--- src/rtl/inst_fetch_pkg.sv ---
// Shared types and helpers for the instruction fetch controller.
package inst_fetch_pkg;

  typedef enum logic [1:0] {
    ST_WAIT,
    ST_RUN,
    ST_HALTED
  } fetch_state_e;

  localparam int unsigned PC_STEP         = 4;
  localparam logic [31:0] WORD_ALIGN_MASK = 32'hFFFF_FFFC;

  // Sequential fetch address; mem_bytes is a power of two, so the mask is the modulo.
  function automatic logic [31:0] next_pc(input logic [31:0] pc, input int unsigned mem_bytes);
    return (pc + PC_STEP) & (mem_bytes - 1);
  endfunction

endpackage

--- src/rtl/fetch_fifo.sv ---
// Prefetch FIFO holding {instruction, pc} entries; flush empties it in one cycle.
module fetch_fifo #(
  parameter int DEPTH = 2,
  parameter int WIDTH = 64
) (
  input  logic             clk,
  input  logic             reset,
  input  logic             push,
  input  logic             pop,
  input  logic             flush,
  input  logic [WIDTH-1:0] wdata,
  output logic             full,
  output logic             empty,
  output logic [WIDTH-1:0] rdata
);

  localparam int AW = $clog2(DEPTH);

  logic [AW:0]      r_wr_ptr;
  logic [AW:0]      r_rd_ptr;
  logic [WIDTH-1:0] r_mem [DEPTH];

  assign empty = (r_wr_ptr == r_rd_ptr);
  assign full  = (r_wr_ptr[AW] != r_rd_ptr[AW]) && (r_wr_ptr[AW-1:0] == r_rd_ptr[AW-1:0]);
  assign rdata = r_mem[r_rd_ptr[AW-1:0]];

  // NOTE: state registers use non-blocking assignments so every flop samples pre-edge values.
  always_ff @(posedge clk) begin
    if (!reset || flush) begin
      r_wr_ptr <= '0;
      r_rd_ptr <= '0;
    end else begin
      if (push) r_wr_ptr <= r_wr_ptr + 1'b1;
      if (pop)  r_rd_ptr <= r_rd_ptr + 1'b1;
    end
  end

  // NOTE: storage is not reset; emptiness comes from the pointers, so stale contents are never visible.
  always_ff @(posedge clk) begin
    if (push) r_mem[r_wr_ptr[AW-1:0]] <= wdata;
  end

  a_no_overflow: assert property (@(posedge clk) disable iff (!reset) !(push && full && !pop));
  a_no_underflow: assert property (@(posedge clk) disable iff (!reset) !(pop && empty));

endmodule

--- src/rtl/inst_fetch_ctrl.sv ---
// Instruction fetch sequencer: drives mem_pc, buffers returned words, hands {instr, pc} to decode.
module inst_fetch_ctrl
  import inst_fetch_pkg::*;
#(
  parameter int                ADDR_W     = 32,
  parameter int                MEM_BYTES  = 32,
  parameter int                FIFO_DEPTH = 2,
  parameter logic [ADDR_W-1:0] RESET_PC   = '0
) (
  input  logic              clk,
  input  logic              reset,
  output logic [ADDR_W-1:0] mem_pc,
  input  logic [31:0]       mem_instr,
  input  logic              redirect_valid,
  input  logic [ADDR_W-1:0] redirect_pc,
  input  logic              halt,
  output logic              inst_valid,
  input  logic              inst_ready,
  output logic [31:0]       inst_data,
  output logic [ADDR_W-1:0] inst_pc,
  output logic              busy
);

  localparam int ENTRY_W = 32 + ADDR_W;

  fetch_state_e      r_state;
  fetch_state_e      w_state_nxt;
  logic [ADDR_W-1:0] r_fetch_pc;
  logic [ADDR_W-1:0] w_fetch_pc_nxt;
  logic [ADDR_W-1:0] w_pc_inc;
  logic [ADDR_W-1:0] w_redirect_tgt;
  logic              w_push;
  logic              w_pop;
  logic              w_full;
  logic              w_empty;
  logic [ENTRY_W-1:0] w_head;

  assign w_pc_inc       = ADDR_W'(next_pc(32'(r_fetch_pc), MEM_BYTES));
  assign w_redirect_tgt = redirect_pc & ADDR_W'(WORD_ALIGN_MASK) & ADDR_W'(MEM_BYTES - 1);
  assign w_pop          = !w_empty && inst_ready;

  // NOTE: every output of this block gets a default first, so no path can infer a latch.
  always_comb begin
    w_state_nxt    = r_state;
    w_fetch_pc_nxt = r_fetch_pc;
    w_push         = 1'b0;
    case (r_state)
      ST_WAIT:   w_state_nxt = halt ? ST_HALTED : ST_RUN;
      ST_RUN: begin
        if (halt) begin
          w_state_nxt = ST_HALTED;
        end else if (!redirect_valid && (!w_full || w_pop)) begin
          w_push         = 1'b1;
          w_fetch_pc_nxt = w_pc_inc;
        end
      end
      ST_HALTED: if (!halt) w_state_nxt = ST_RUN;
      default:   w_state_nxt = ST_WAIT;
    endcase
    if (redirect_valid) w_fetch_pc_nxt = w_redirect_tgt;
  end

  always_ff @(posedge clk) begin
    if (!reset) begin
      r_state    <= ST_WAIT;
      r_fetch_pc <= RESET_PC;
    end else begin
      r_state    <= w_state_nxt;
      r_fetch_pc <= w_fetch_pc_nxt;
    end
  end

  fetch_fifo #(
    .DEPTH (FIFO_DEPTH),
    .WIDTH (ENTRY_W)
  ) u_fetch_fifo (
    .clk   (clk),
    .reset (reset),
    .push  (w_push),
    .pop   (w_pop),
    .flush (redirect_valid),
    .wdata ({mem_instr, r_fetch_pc}),
    .full  (w_full),
    .empty (w_empty),
    .rdata (w_head)
  );

  assign mem_pc     = r_fetch_pc;
  assign inst_valid = !w_empty;
  assign inst_data  = w_empty ? '0 : w_head[ENTRY_W-1 -: 32];
  assign inst_pc    = w_empty ? '0 : w_head[ADDR_W-1:0];
  // WAIT counts as idle so busy reads 0 while reset holds the block.
  assign busy       = (r_state == ST_RUN) || !w_empty;

endmodule

--- config.mk ---
export PLATFORM = ihp-sg13g2
export DESIGN_NAME = inst_fetch_ctrl
export DESIGN_NICKNAME = d
export VERILOG_FILES = /design/src/rtl/inst_fetch_pkg.sv /design/src/rtl/fetch_fifo.sv /design/src/rtl/inst_fetch_ctrl.sv
export SDC_FILE = /design/constraint.sdc
export NUM_CORES = 1
export LEC_CHECK = 0
export ABC_AREA = 1
export BUFFER_PORTS_ARGS = -buffer_cell sg13g2_buf_2
export CAP_MARGIN = 10
export CORE_MARGIN = 30
export CORE_UTILIZATION = 45
export DETAILED_ROUTE_END_ITERATION = 8
export GPL_ROUTABILITY_DRIVEN = 0
export PLACE_DENSITY = 0.73
export SYNTH_ARGS = -nofsm -noshare
export SYNTH_HDL_FRONTEND = slang
export SYNTH_SLANG_ARGS = --single-unit
--- constraint.sdc ---
create_clock -name clk -period 2.5 [get_ports clk]
set_input_delay 0.125 -clock clk [delete_from_list [all_inputs] [get_ports clk]]
set_output_delay 0.125 -clock clk [all_outputs]
set_load 0.1 [all_outputs]
# Yosys cells after proc, flatten, opt, wreduce, memory -nomap -nowiden
# Memories as Yosys holds them, arrays and structs flattened. A register that Yosys moved wholly into a read port is not among the register bits.
# Index checks and enable logic that the tools add are counted.
# W data, S select, Z words.
[totals] ff_bits=11 ram_bits=74 mem_count=1 word_cells=53
[mem_list] memory="u_fetch_fifo.r_mem" words=2 width=37 read_ports=1 rd_ports_with_merged_regs=1 write_ports=1 line="fetch_fifo.sv:21" text="logic [WIDTH-1:0] r_mem [DEPTH];"
[classes] n_bitwise=2 n_mux=17 n_eq_ne=8 add_sub_neg=3 reduce_logical=17
[ops] op="$mux W32" count=2
[ops] op="$mux W5" count=4
[ops] op="$mux W1" count=7
[ops] op="$mux W2" count=3
[ops] op="$ne A2 B2 Y1 const B" count=3
[ops] op="$pmux W2 S3" count=1
[ops] op="$reduce_and A3 Y1" count=2
[ops] op="$add A5 B3 Y5 const B" count=1
[ops] op="$add A2 B1 Y2 const B" count=2
[ops] op="$logic_not A1 Y1" count=4
[ops] op="$reduce_bool A2 Y1" count=2
[ops] op="$logic_and A1 B1 Y1" count=3
[ops] op="$logic_or A1 B1 Y1" count=3
[ops] op="$eq A2 B1 Y1 const B" count=1
[ops] op="$eq A2 B2 Y1" count=1
[ops] op="$eq A2 B2 Y1 const B" count=1
[ops] op="$logic_not A2 Y1" count=1
[ops] op="$not A1 Y1" count=2
[ops] op="$reduce_and A2 Y1" count=1
[ops] op="$reduce_or A2 Y1" count=1
[ops] op="$eq A1 B1 Y1" count=1
[ops] op="$ne A1 B1 Y1" count=1

# Longest topological paths before layout
# Gate-level depths: netlist of run 1.
[logic_depth] depth_word=10 depth_mapped=7 depth_no_buf=7

# By module
# From an unflattened synthesis of run 1, not the netlist that was laid out.
[hier_totals] hier_cells=720 hier_area_um2=12501.2
[by_module_without_submodules] mod="fetch_fifo" n_inst=1 cells_each=578 area_per_inst_um2=11109.6
[by_module_without_submodules] mod="inst_fetch_ctrl" n_inst=1 cells_each=142 area_per_inst_um2=1391.6

# Worst setup path before layout of run 1
# OpenSTA, ideal clock, no wires.
[synth_path] path_kind="register to output" from="reg u_fetch_fifo.r_wr_ptr[0]" to="out busy" arrival_time_ns=1.760 path_stages_with_launch=7 required_time_ns=2.375 slack_ns=0.615 path_buffers=2 path_cell_list="dfrbpq_1 xnor2_1 nand2_1 inv_1 buf_1 buf_1 o21ai_1"
[synth_between] elab_chain_len=3
[synth_lines] item="start: declaration" line="fetch_fifo.sv:19" text="logic [AW:0] r_wr_ptr;"
[synth_lines] item="start signal: assignment" line="fetch_fifo.sv:33" text="if (push) r_wr_ptr <= r_wr_ptr + 1'b1;"
[synth_lines] item="$eq A2 B2 Y1" line="fetch_fifo.sv:23" text="assign empty = (r_wr_ptr == r_rd_ptr);"
[synth_lines] item="$logic_not A1 Y1"
[synth_lines] item="named net inst_valid" line="inst_fetch_ctrl.sv:17" text="output logic inst_valid,"
[synth_lines] item="$logic_or A1 B1 Y1" line="inst_fetch_ctrl.sv:93" text="assign busy = (r_state == ST_RUN) || !w_empty;"
[synth_lines] item="end: declaration" line="inst_fetch_ctrl.sv:21" text="output logic busy"
# The timed path passes the listed nets, and every way through them passes these cells.

# Worst setup path in the final report of run 1
[layout_path] from="reg u_fetch_fifo.r_wr_ptr[0]" to="out inst_data[24]"
[layout_between] elab_chain_len=2
[layout_lines] item="$eq A2 B2 Y1" line="fetch_fifo.sv:23"
[layout_lines] item="$mux W32" line="inst_fetch_ctrl.sv:90" text="assign inst_data = w_empty ? '0 : w_head[ENTRY_W-1 -: 32];"
[layout_lines] item="end: declaration" line="inst_fetch_ctrl.sv:19" text="output logic [31:0] inst_data,"
# No other way between the ends.

==> metrics.cfg, run 1 <==
[setup_path]
worstPathCellList=xnor2_1 > nand2_1 > inv_1 > buf_1 > buf_1 > nor2_1 > buf_2
critical_path.max_stage_delay_ns=0.23
path_max_fanout=8
path_buf_inv=4
worst_path_required_time_ns=2.38
timing.critical_path.slowest_stage_cell=sg13g2_dfrbpq_1
worst_ep_arrival_time_ns=1.63
worstSetupEndpointType=primary output
worst_path_most_repeated_cell=sg13g2_buf_1
crit_type=register to primary output
timing.critical_path.max_delay_family=buffers and inverters
startpoint_type=register

[placement]
hpwlAfterDp_mm=14.4
port-buffer-count=79
placed_cell_count=716

[worst_hold_path]
worst_min_path_class=input port to register

[cells_and_area]
fillerInstances=929
layout.nets=838
finalNonFillerCells=767
area_growth_syn_to_layout_pct=29.1
final_layout_size_suffix_gt1_frac=0.168
insertedDiodeCount=0

[clocking]
cts_made_buffers=17
htree_levels=4
cts_tree=done
ctsResizeCount=0
cts-root-buf=sg13g2_buf_4
clkLatencyLatePin_ns=0.33
clkSinkCount=80
clock_path_buffers=2
clk_pin_slew_worst_paths_ns=0.03

[synth]
netlist-cell-type-count=24
synth_seq_cells=80
syn-cell-area_um2=7740
ys_warn_count=1
synth_area_leader_cell=sg13g2_dfrbpq_1
synthFlopType=sg13g2_dfrbpq_1
synthesized_instance_count=549
yosys-top-cells-area=sg13g2_dfrbpq_1, sg13g2_nand2_1, sg13g2_buf_1, sg13g2_a21oi_1, sg13g2_nand2_2
postSynthAreaPerCell_um2=14.1
post_synth_most_frequent_cells=sg13g2_nand2_1, sg13g2_buf_1, sg13g2_dfrbpq_1, sg13g2_nor2_1, sg13g2_a21oi_1
synth_sequential_area_ratio=0.506
top_cell_type_s_share_of_synthesized_area=0.506
post-synth-top-count-cell=sg13g2_nand2_1

[power]
max-vdd-ir-drop_mv=8.67
p_comb_frac=0.160
p_seq_frac=0.601
netSwitchingFraction=0.220
pwr-share-clk=0.239
cellLeakagePower_nw=475
p_int_mw=2.60
power.net_switching_uw=736
powerDensity_nw_per_um2=334

[floorplanning]
placementRows=34
die-width_um=191
boundaryPins=167
well_tap_count=0
floorplan.initialDensity=0.461
design.die.area_um2=36500
core-area_um2=16800
die_h_um=191

[sta]
tns_ns=0
relSlewSlack=0.863
min_period_ns=1.75
report.final.slew_viol_count=0
rsz0062_at_grt=no
hold_violations=0
finalClockSkew_ns=0.00425
tightestPinTransition_ns=0.344
final_min_period_over_clock_period=0.701
fmax_ghz=0.571
timing.final.setup_violations=0
fanout_violations=1

[global_route]
grt_start_max_net_pins=17
overflow=0
first_global_vias=3935
groute.usage.overall=0.0669
grt_pass1_wl_mm=27.0
antenna_found_initial=0

[run]
drv.max_cap_violation_count=0

[run_status]
status=finished with violations
failing_checks=max-fanout violations

[drt]
postRouteAntennaNets=0
drt_iter0_markers=216
number_of_drc_violations_after_detailed_routing=0
drt-wirelength-per-cell_um=23.4
first_pass_iters=4
detailroute.via_count=3677
wirelength_mm=17.9
vias_per_cell=4.79

[sequential cells by signal, indices dropped and copies added (netlist names), named ones only]
signal and cells:
r_state 2, u_fetch_fifo.r_rd_ptr 2, u_fetch_fifo.r_mem 70, u_fetch_fifo.r_wr_ptr 2
mem_pc 3
[routing by layer]
layer / GRT usage / wire length, um / up-vias
Metal1: - / - / 2026
Metal2: 0.173 / 10100 / 1595
Metal3: 0.101 / 7510 / 56
Metal4: 0.00134 / 336 / 0
Metal5: 0 / 0 / -
[placed cells by master (no fill, tap or decap)]
master                synthesis  layout
sg13g2_nor3_2                 2       2
sg13g2_a21oi_1               41      41
sg13g2_nand2_2               30      30
sg13g2_xor2_1                 1       1
sg13g2_nand4_1                2       2
sg13g2_inv_1                 16      16
sg13g2_a21o_1                 1       1
sg13g2_tielo                  1      58
sg13g2_nand3_1               36      36
sg13g2_nor2_1                43      43
sg13g2_nor2b_1               36      36
sg13g2_nor4_1                 1       1
sg13g2_buf_1                 84      40
sg13g2_tiehi                  1      80
sg13g2_buf_2                  1      79
sg13g2_buf_4                  0       1
sg13g2_nand2b_1               1       1
sg13g2_o21ai_1                4       4
sg13g2_dfrbpq_1              80      80
sg13g2_nor3_1                 4       4
sg13g2_xnor2_1                2       2
sg13g2_buf_8                  3      16
sg13g2_nand2_1              157     157
sg13g2_dlygate4sd3_1          0      34
sg13g2_nor2_2                 1       1
sg13g2_a22oi_1                1       1
[kinds of logic after synthesis]
| logic type | count (synthesis) | synth area share |
|---|---|---|
| XOR/XNOR | 3 | 0.00563 |
| flip-flops | 80 | 0.506 |
| other | 2 | 0.00188 |
| AND/OR/NAND/NOR | 313 | 0.330 |
| buffers and inverters | 104 | 0.100 |
| AO/OA/AOI/OAI | 47 | 0.0558 |
[power by group through the flow]
stage	clock network, mW	registers (mW)	logic [mW]
2_1_floorplan	0	2.02	0.420
3_3_place_gp	0	2.02	0.479
3_5_place_dp	0	2.02	0.486
4_1_cts	0.816	2.01	0.523
5_1_grt	0.862	2.02	0.580
6_report	0.798	2.01	0.534
[through the flow]
step           setup WS [ns]   util  hold WS [ns]  cell area, um^2  power, mW
2_1_floorplan          0.615      -         0.181             8730       2.44
3_3_place_gp           0.918  0.539         0.264             9040       2.50
3_5_place_dp           0.882  0.539         0.272             9040       2.51
4_1_cts                0.694  0.595        0.0381             9990       3.35
5_1_grt                0.551  0.595        0.0483             9990       3.46
6_report               0.748  0.595        0.0503             9990       3.34
[final cells by class]
type                       instances  area, um^2  share of cell area
clock buffer                      17         392              0.0392
inverter                          16        87.1             0.00872
multi-input combinational        363        3030               0.303
sequential                        80        3920               0.392
tie                              138        1000               0.100
timing repair buffer             153        1560               0.156
[worst paths after layout]
kind              depth (start not counted)  slack (ns)                startpoint                        to
setup reg to reg                          7        0.90  u_fetch_fifo.r_wr_ptr[0]  u_fetch_fifo.r_mem[0][9]
hold reg to reg                           2        0.29  u_fetch_fifo.r_mem[0][2]  u_fetch_fifo.r_mem[0][2]
hold / removal                            5        0.05            redirect_pc[3]                 mem_pc[3]
setup / recovery                          7        0.75  u_fetch_fifo.r_wr_ptr[0]             inst_data[24]
[repair_timing]
item / CTS / global route
endpoints found under the hold margin: 68 / 0
hold buffers: 34 / 0
setup buffers: 0 / 0
[worst min-delay path: cells and delay by family]
kind	cells	cell delay [ns]
compound gates	3	0.14
buf+inv	2	0.09
Power figures use the tool's default switching activity.
==> run 2, diff against run 1 <==
PLACE_DENSITY = 0.76   (was 0.73)
clock period = 1.5 ns   (was 2.5 ns; I/O delays follow)
==> run 2 against run 1 <==
The run still ends with max-fanout violations unresolved. Count of clock-buffer cells in the layout stayed put. Hold slack worse by 0.014 ns. Combinational power is 71% higher. Cell count is 0.65% higher. Critical endpoint is now inst_data[2]. Critical path depth stayed put. Largest cell class unchanged. Via count is 1.3% higher. Global-route usage hardly changed. First-iteration DRC count is 9.7% lower. Largest power group unchanged.
==> metrics.cfg, run 2 (synthesis results as in run 1) <==
[floorplanning]
die-width_um=191
die_h_um=191
core-area_um2=16800
design.die.area_um2=36500
well_tap_count=0
floorplan.initialDensity=0.461
placementRows=34
boundaryPins=167

[setup_path]
timing.critical_path.slowest_stage_cell=sg13g2_dfrbpq_1
startpoint_type=register
worstSetupEndpointType=primary output
worst_path_required_time_ns=1.42
path_buf_inv=4
crit-reg2reg-capture=u_fetch_fifo.r_mem[1][36]
crit_type=register to primary output
worstReg2RegStart=u_fetch_fifo.r_wr_ptr[0]
critical_path_cell_count=7
path_max_fanout=8
worst_ep_arrival_time_ns=1.31
ff2ff_path_depth=8
critical_path.max_stage_delay_ns=0.24
worstPathCellList=xnor2_1 > nand2_2 > inv_4 > buf_8 > buf_2 > nor2_1 > buf_4
r2r_slack_ns=0.21
timing.critical_path.max_delay_family=buffers and inverters
worst_setup_path_startpoint=u_fetch_fifo.r_wr_ptr[1]
endpoint=inst_data[2]

[sta]
finalClockSkew_ns=0.00284
hold_violations=0
tns_ns=0
holdWs_ns=0.0365
relSlewSlack=0.835
tightestPinTransition_ns=0.415
timing.final.setup_violations=0
min_period_ns=1.39
fmax_ghz=0.720
fanout_violations=1
report.final.slew_viol_count=0
final_min_period_over_clock_period=0.926

[cells_and_area]
final_core_utilization=0.618
layout_commonest_cell=sg13g2_nand2_1
postLayoutCellArea_um2=10400
layout.cells.most_common_list=sg13g2_nand2_1, sg13g2_tiehi, sg13g2_dfrbpq_1, sg13g2_buf_2, sg13g2_tielo
layout.nets=843
insertedDiodeCount=0
largest_reg_flops=70
seq_area_um2=3920
final_layout_size_suffix_gt1_frac=0.201
fillerInstances=895
multi_input_area_um2=3050
area_growth_syn_to_layout_pct=34.1

[power]
p_seq_frac=0.598
max-vdd-ir-drop_mv=6.95
fin_total_pwr_mw=5.60
pwr-share-clk=0.239
powerDensity_nw_per_um2=540
power.net_switching_mw=1.25
p_int_mw=4.35
p_comb_frac=0.163
netSwitchingFraction=0.223
cellLeakagePower_nw=461

[global_route]
antenna_found_initial=0
first_global_vias=3876
grt_start_max_net_pins=17
overflow=0
grt_pass1_wl_mm=27.0
groute.usage.overall=0.0669

[run_status]
status=finished with violations
failing_checks=max-fanout violations

[clocking]
cts_made_buffers=17
cts_tree=done
cts-root-buf=sg13g2_buf_4
clock_path_buffers=2
clkSinkCount=80
clk_pin_slew_worst_paths_ns=0.03
htree_levels=4
clkLatencyLatePin_ns=0.33

[drt]
wirelength_mm=18.3
number_of_drc_violations_after_detailed_routing=0
vias_per_cell=4.83
detailroute.via_count=3725
postRouteAntennaNets=0
drt-wirelength-per-cell_um=23.6
first_pass_iters=4
drt_iter0_markers=195

[placement]
placed_cell_area_um2=9220
port-buffer-count=79
hpwlAfterDp_mm=14.5

[run]
drv.max_cap_violation_count=0

[worst_hold_path]
worst_min_path_class=input port to register

## run 2: changes by cell type in the layout (fill, tap and decap cells not counted), sizes merged
cell         change
buf              +3
dlygate4sd3      +2
## run 2: timing repair
item,in CTS,in global routing
cloned,0,0
pin swaps,0,2
gates resized for setup,17,19
endpoints found under the hold margin,71,0
setup buffers,0,1
hold buffers,36,0
endpoints found under the setup margin,32,28
## run 2: final cells by class
cell class / instances / share of cell area
tie cells: 138 / 0.0965
flip-flops and latches: 80 / 0.378
multi-input cells: 363 / 0.294
inverters: 16 / 0.00892
repair buffers: 158 / 0.185
clock buffers: 17 / 0.0378
## run 2: through the flow
step | setup slack, ns | std cells
2_1_floorplan | -0.0899 | 685
3_3_place_gp | 0.191 | 718
3_5_place_dp | 0.170 | 718
4_1_cts | 0.00501 | 771
5_1_grt | -0.00435 | 772
6_report | 0.110 | 772
## run 2: layer usage
layer	GRT usage	wire (um)
Metal5	0	0
Metal4	0	288
Metal3	0.0952	7220
Metal2	0.182	10700
## run 2: how the worst min path moves through the flow
| stage | start | end | depth (start not counted) |
|---|---|---|---|
| final | redirect_pc[2] | mem_pc[2] | 5 |
| after global routing | redirect_valid | mem_pc[3] | 4 |
| after CTS | redirect_pc[2] | mem_pc[2] | 5 |
| after detailed placement | halt | r_state[0] | 2 |
| after global placement | halt | r_state[0] | 2 |
| after floorplan | halt | r_state[0] | 1 |
## run 2: worst min-delay path, stage by stage
cell and delay (ns):
sg13g2_buf_2 0.06, sg13g2_a21oi_1 0.07, sg13g2_nand2_1 0.07, sg13g2_nand2_1 0.04
sg13g2_nor2_1 0.03
## run 2: power groups by stage
stage	combinational, mW	clock, mW	sequential (mW)
2_1_floorplan	0.703	0	3.36
3_3_place_gp	0.808	0	3.36
3_5_place_dp	0.824	0	3.37
4_1_cts	0.890	1.36	3.35
5_1_grt	0.988	1.44	3.36
6_report	0.913	1.34	3.35
==> run 3, diff against run 2 <==
CORE_ASPECT_RATIO = 1.75   (was not set)
==> run 3 against run 2 <==
Via count grew 2.2%. Core utilization grew 1.5 points. Non-clock buffer count grew 4. The flow still finishes with violations (max-fanout violations). Total power grew 17%. Global-route usage shrank 0.057 points. Worst setup slack lost 0.033 ns. Register-to-register slack lost 0.08 ns. Sequential power is essentially flat. Fmax shrank 2.3%. Design area grew 2.7%. Die area grew 1.7%.
==> metrics.cfg, run 3 (synthesis results as in run 1) <==
[run_status]
status=finished with violations
failing_checks=max-fanout violations

[clocking]
clkLatencyLatePin_ns=0.30
clkSinkCount=80
cts_made_buffers=17
cts-root-buf=sg13g2_buf_8
clk_pin_slew_worst_paths_ns=0.03
cts_tree=done
clock_path_buffers=2
htree_levels=4

[setup_path]
path_max_fanout=8
worst_path_required_time_ns=1.42
worstPathCellList=xnor2_1 > nand2_2 > inv_1 > buf_8 > buf_1 > nor2_1 > buf_4
timing.critical_path.slowest_stage_cell=sg13g2_dfrbpq_1
crit_type=register to primary output
path_buf_inv=4
timing.critical_path.max_delay_family=buffers and inverters
startpoint_type=register
worst_ep_arrival_time_ns=1.35
worstSetupEndpointType=primary output
critical_path.max_stage_delay_ns=0.23

[cells_and_area]
layout.cells.most_common_list=sg13g2_nand2_1, sg13g2_tiehi, sg13g2_dfrbpq_1, sg13g2_buf_2, sg13g2_tielo
finalNonFillerCells=776
area_growth_syn_to_layout_pct=37.7
insertedDiodeCount=0
largest_reg_flops=70
layout_commonest_cell=sg13g2_nand2_1
final_layout_size_suffix_gt1_frac=0.197
layout.nets=847
final_core_utilization=0.634

[sta]
min_period_ns=1.42
timing.final.setup_violations=0
fmax_ghz=0.703
finalClockSkew_ns=0.00678
tns_ns=0
relSlewSlack=0.906
fanout_violations=1
rsz0062_at_grt=yes
final_min_period_over_clock_period=0.948
report.final.slew_viol_count=0
tightestPinTransition_ns=0.236
hold_violations=0

[floorplanning]
die-width_um=159
placementRows=45
well_tap_count=0
boundaryPins=167
core-area_um2=16800
design.die.area_um2=37200
die_h_um=233
floorplan.initialDensity=0.460

[global_route]
first_global_vias=3914
overflow=0
groute.usage.overall=0.0663
antenna_found_initial=0
grt_pass1_wl_mm=27.4
grt_start_max_net_pins=17

[drt]
postRouteAntennaNets=0
vias_per_cell=4.91
first_pass_iters=5
number_of_drc_violations_after_detailed_routing=0
drt-wirelength-per-cell_um=23.5
wirelength_mm=18.2
drt_iter0_markers=163
detailroute.via_count=3808

[worst_hold_path]
worst_min_path_class=input port to register

[placement]
placed_cell_count=724
port-buffer-count=79
hpwlAfterDp_mm=14.2

[power]
max-vdd-ir-drop_mv=5.44
fin_total_pwr_mw=6.52
cellLeakagePower_nw=458
powerDensity_nw_per_um2=612

[run]
drv.max_cap_violation_count=0

run 3: path summary, 6_finish.rpt:
check	start	end	slack (ns)	depth (start not counted)
setup reg to reg	u_fetch_fifo.r_wr_ptr[0]	u_fetch_fifo.r_mem[0][32]	0.13	9
setup / recovery	u_fetch_fifo.r_wr_ptr[0]	inst_data[30]	0.08	7
hold reg to reg	u_fetch_fifo.r_mem[0][27]	u_fetch_fifo.r_mem[0][27]	0.29	2
hold / removal	inst_ready	u_fetch_fifo.r_rd_ptr[0]	0.02	3
run 3: report_power, final:
| group | total (mW) | internal [mW] | switching [mW] |
|---|---|---|---|
| clock | 2.26 | 1.59 | 0.668 |
| combinational | 0.912 | 0.290 | 0.622 |
| sequential | 3.35 | 3.26 | 0.0900 |
| total | 6.52 | 5.14 | 1.38 |
run 3: routing by layer:
metal / part of all wire / vias to the layer above / track usage / wire length, um
Metal5: 0.00055 / - / 0 / 10
Metal4: 0.014 / 4 / 0 / 253
Metal3: 0.46 / 66 / 0.107 / 8460
Metal2: 0.52 / 1694 / 0.165 / 9500
Metal1: - / 2044 / - / -
run 3: worst min-delay path: stages:
cell	delay, ns
sg13g2_buf_2	0.06
sg13g2_a21oi_1	0.09
sg13g2_nor3_1	0.05
run 3: cell type report:
type                       count  area [um^2]
clock buffer                  17          749
fill                         858         6160
inverter                      16         87.1
multi-input combinational    363         3050
sequential                    80         3920
tie                          138         1000
timing repair buffer         162         1850
run 3: repair_timing:
item | CTS | global route
hold buffers | 34 | 0
endpoints found under the setup margin | 6 | 30
gates resized for setup | 6 | 24
setup buffers | 0 | 1
hold endpoints to repair | 67 | 0
pin swaps | 0 | 1
run 3: metrics by stage:
step | cell area (um^2) | hold slack (ns) | setup slack [ns]
5_1_grt | 10700 | 0.0456 | -0.0188
6_report | 10700 | 0.0227 | 0.0774
3_5_place_dp | 9190 | 0.217 | 0.238
3_3_place_gp | 9180 | 0.216 | 0.274
4_1_cts | 10500 | 0.00586 | 0.0181
2_1_floorplan | 8750 | 0.131 | -0.0899
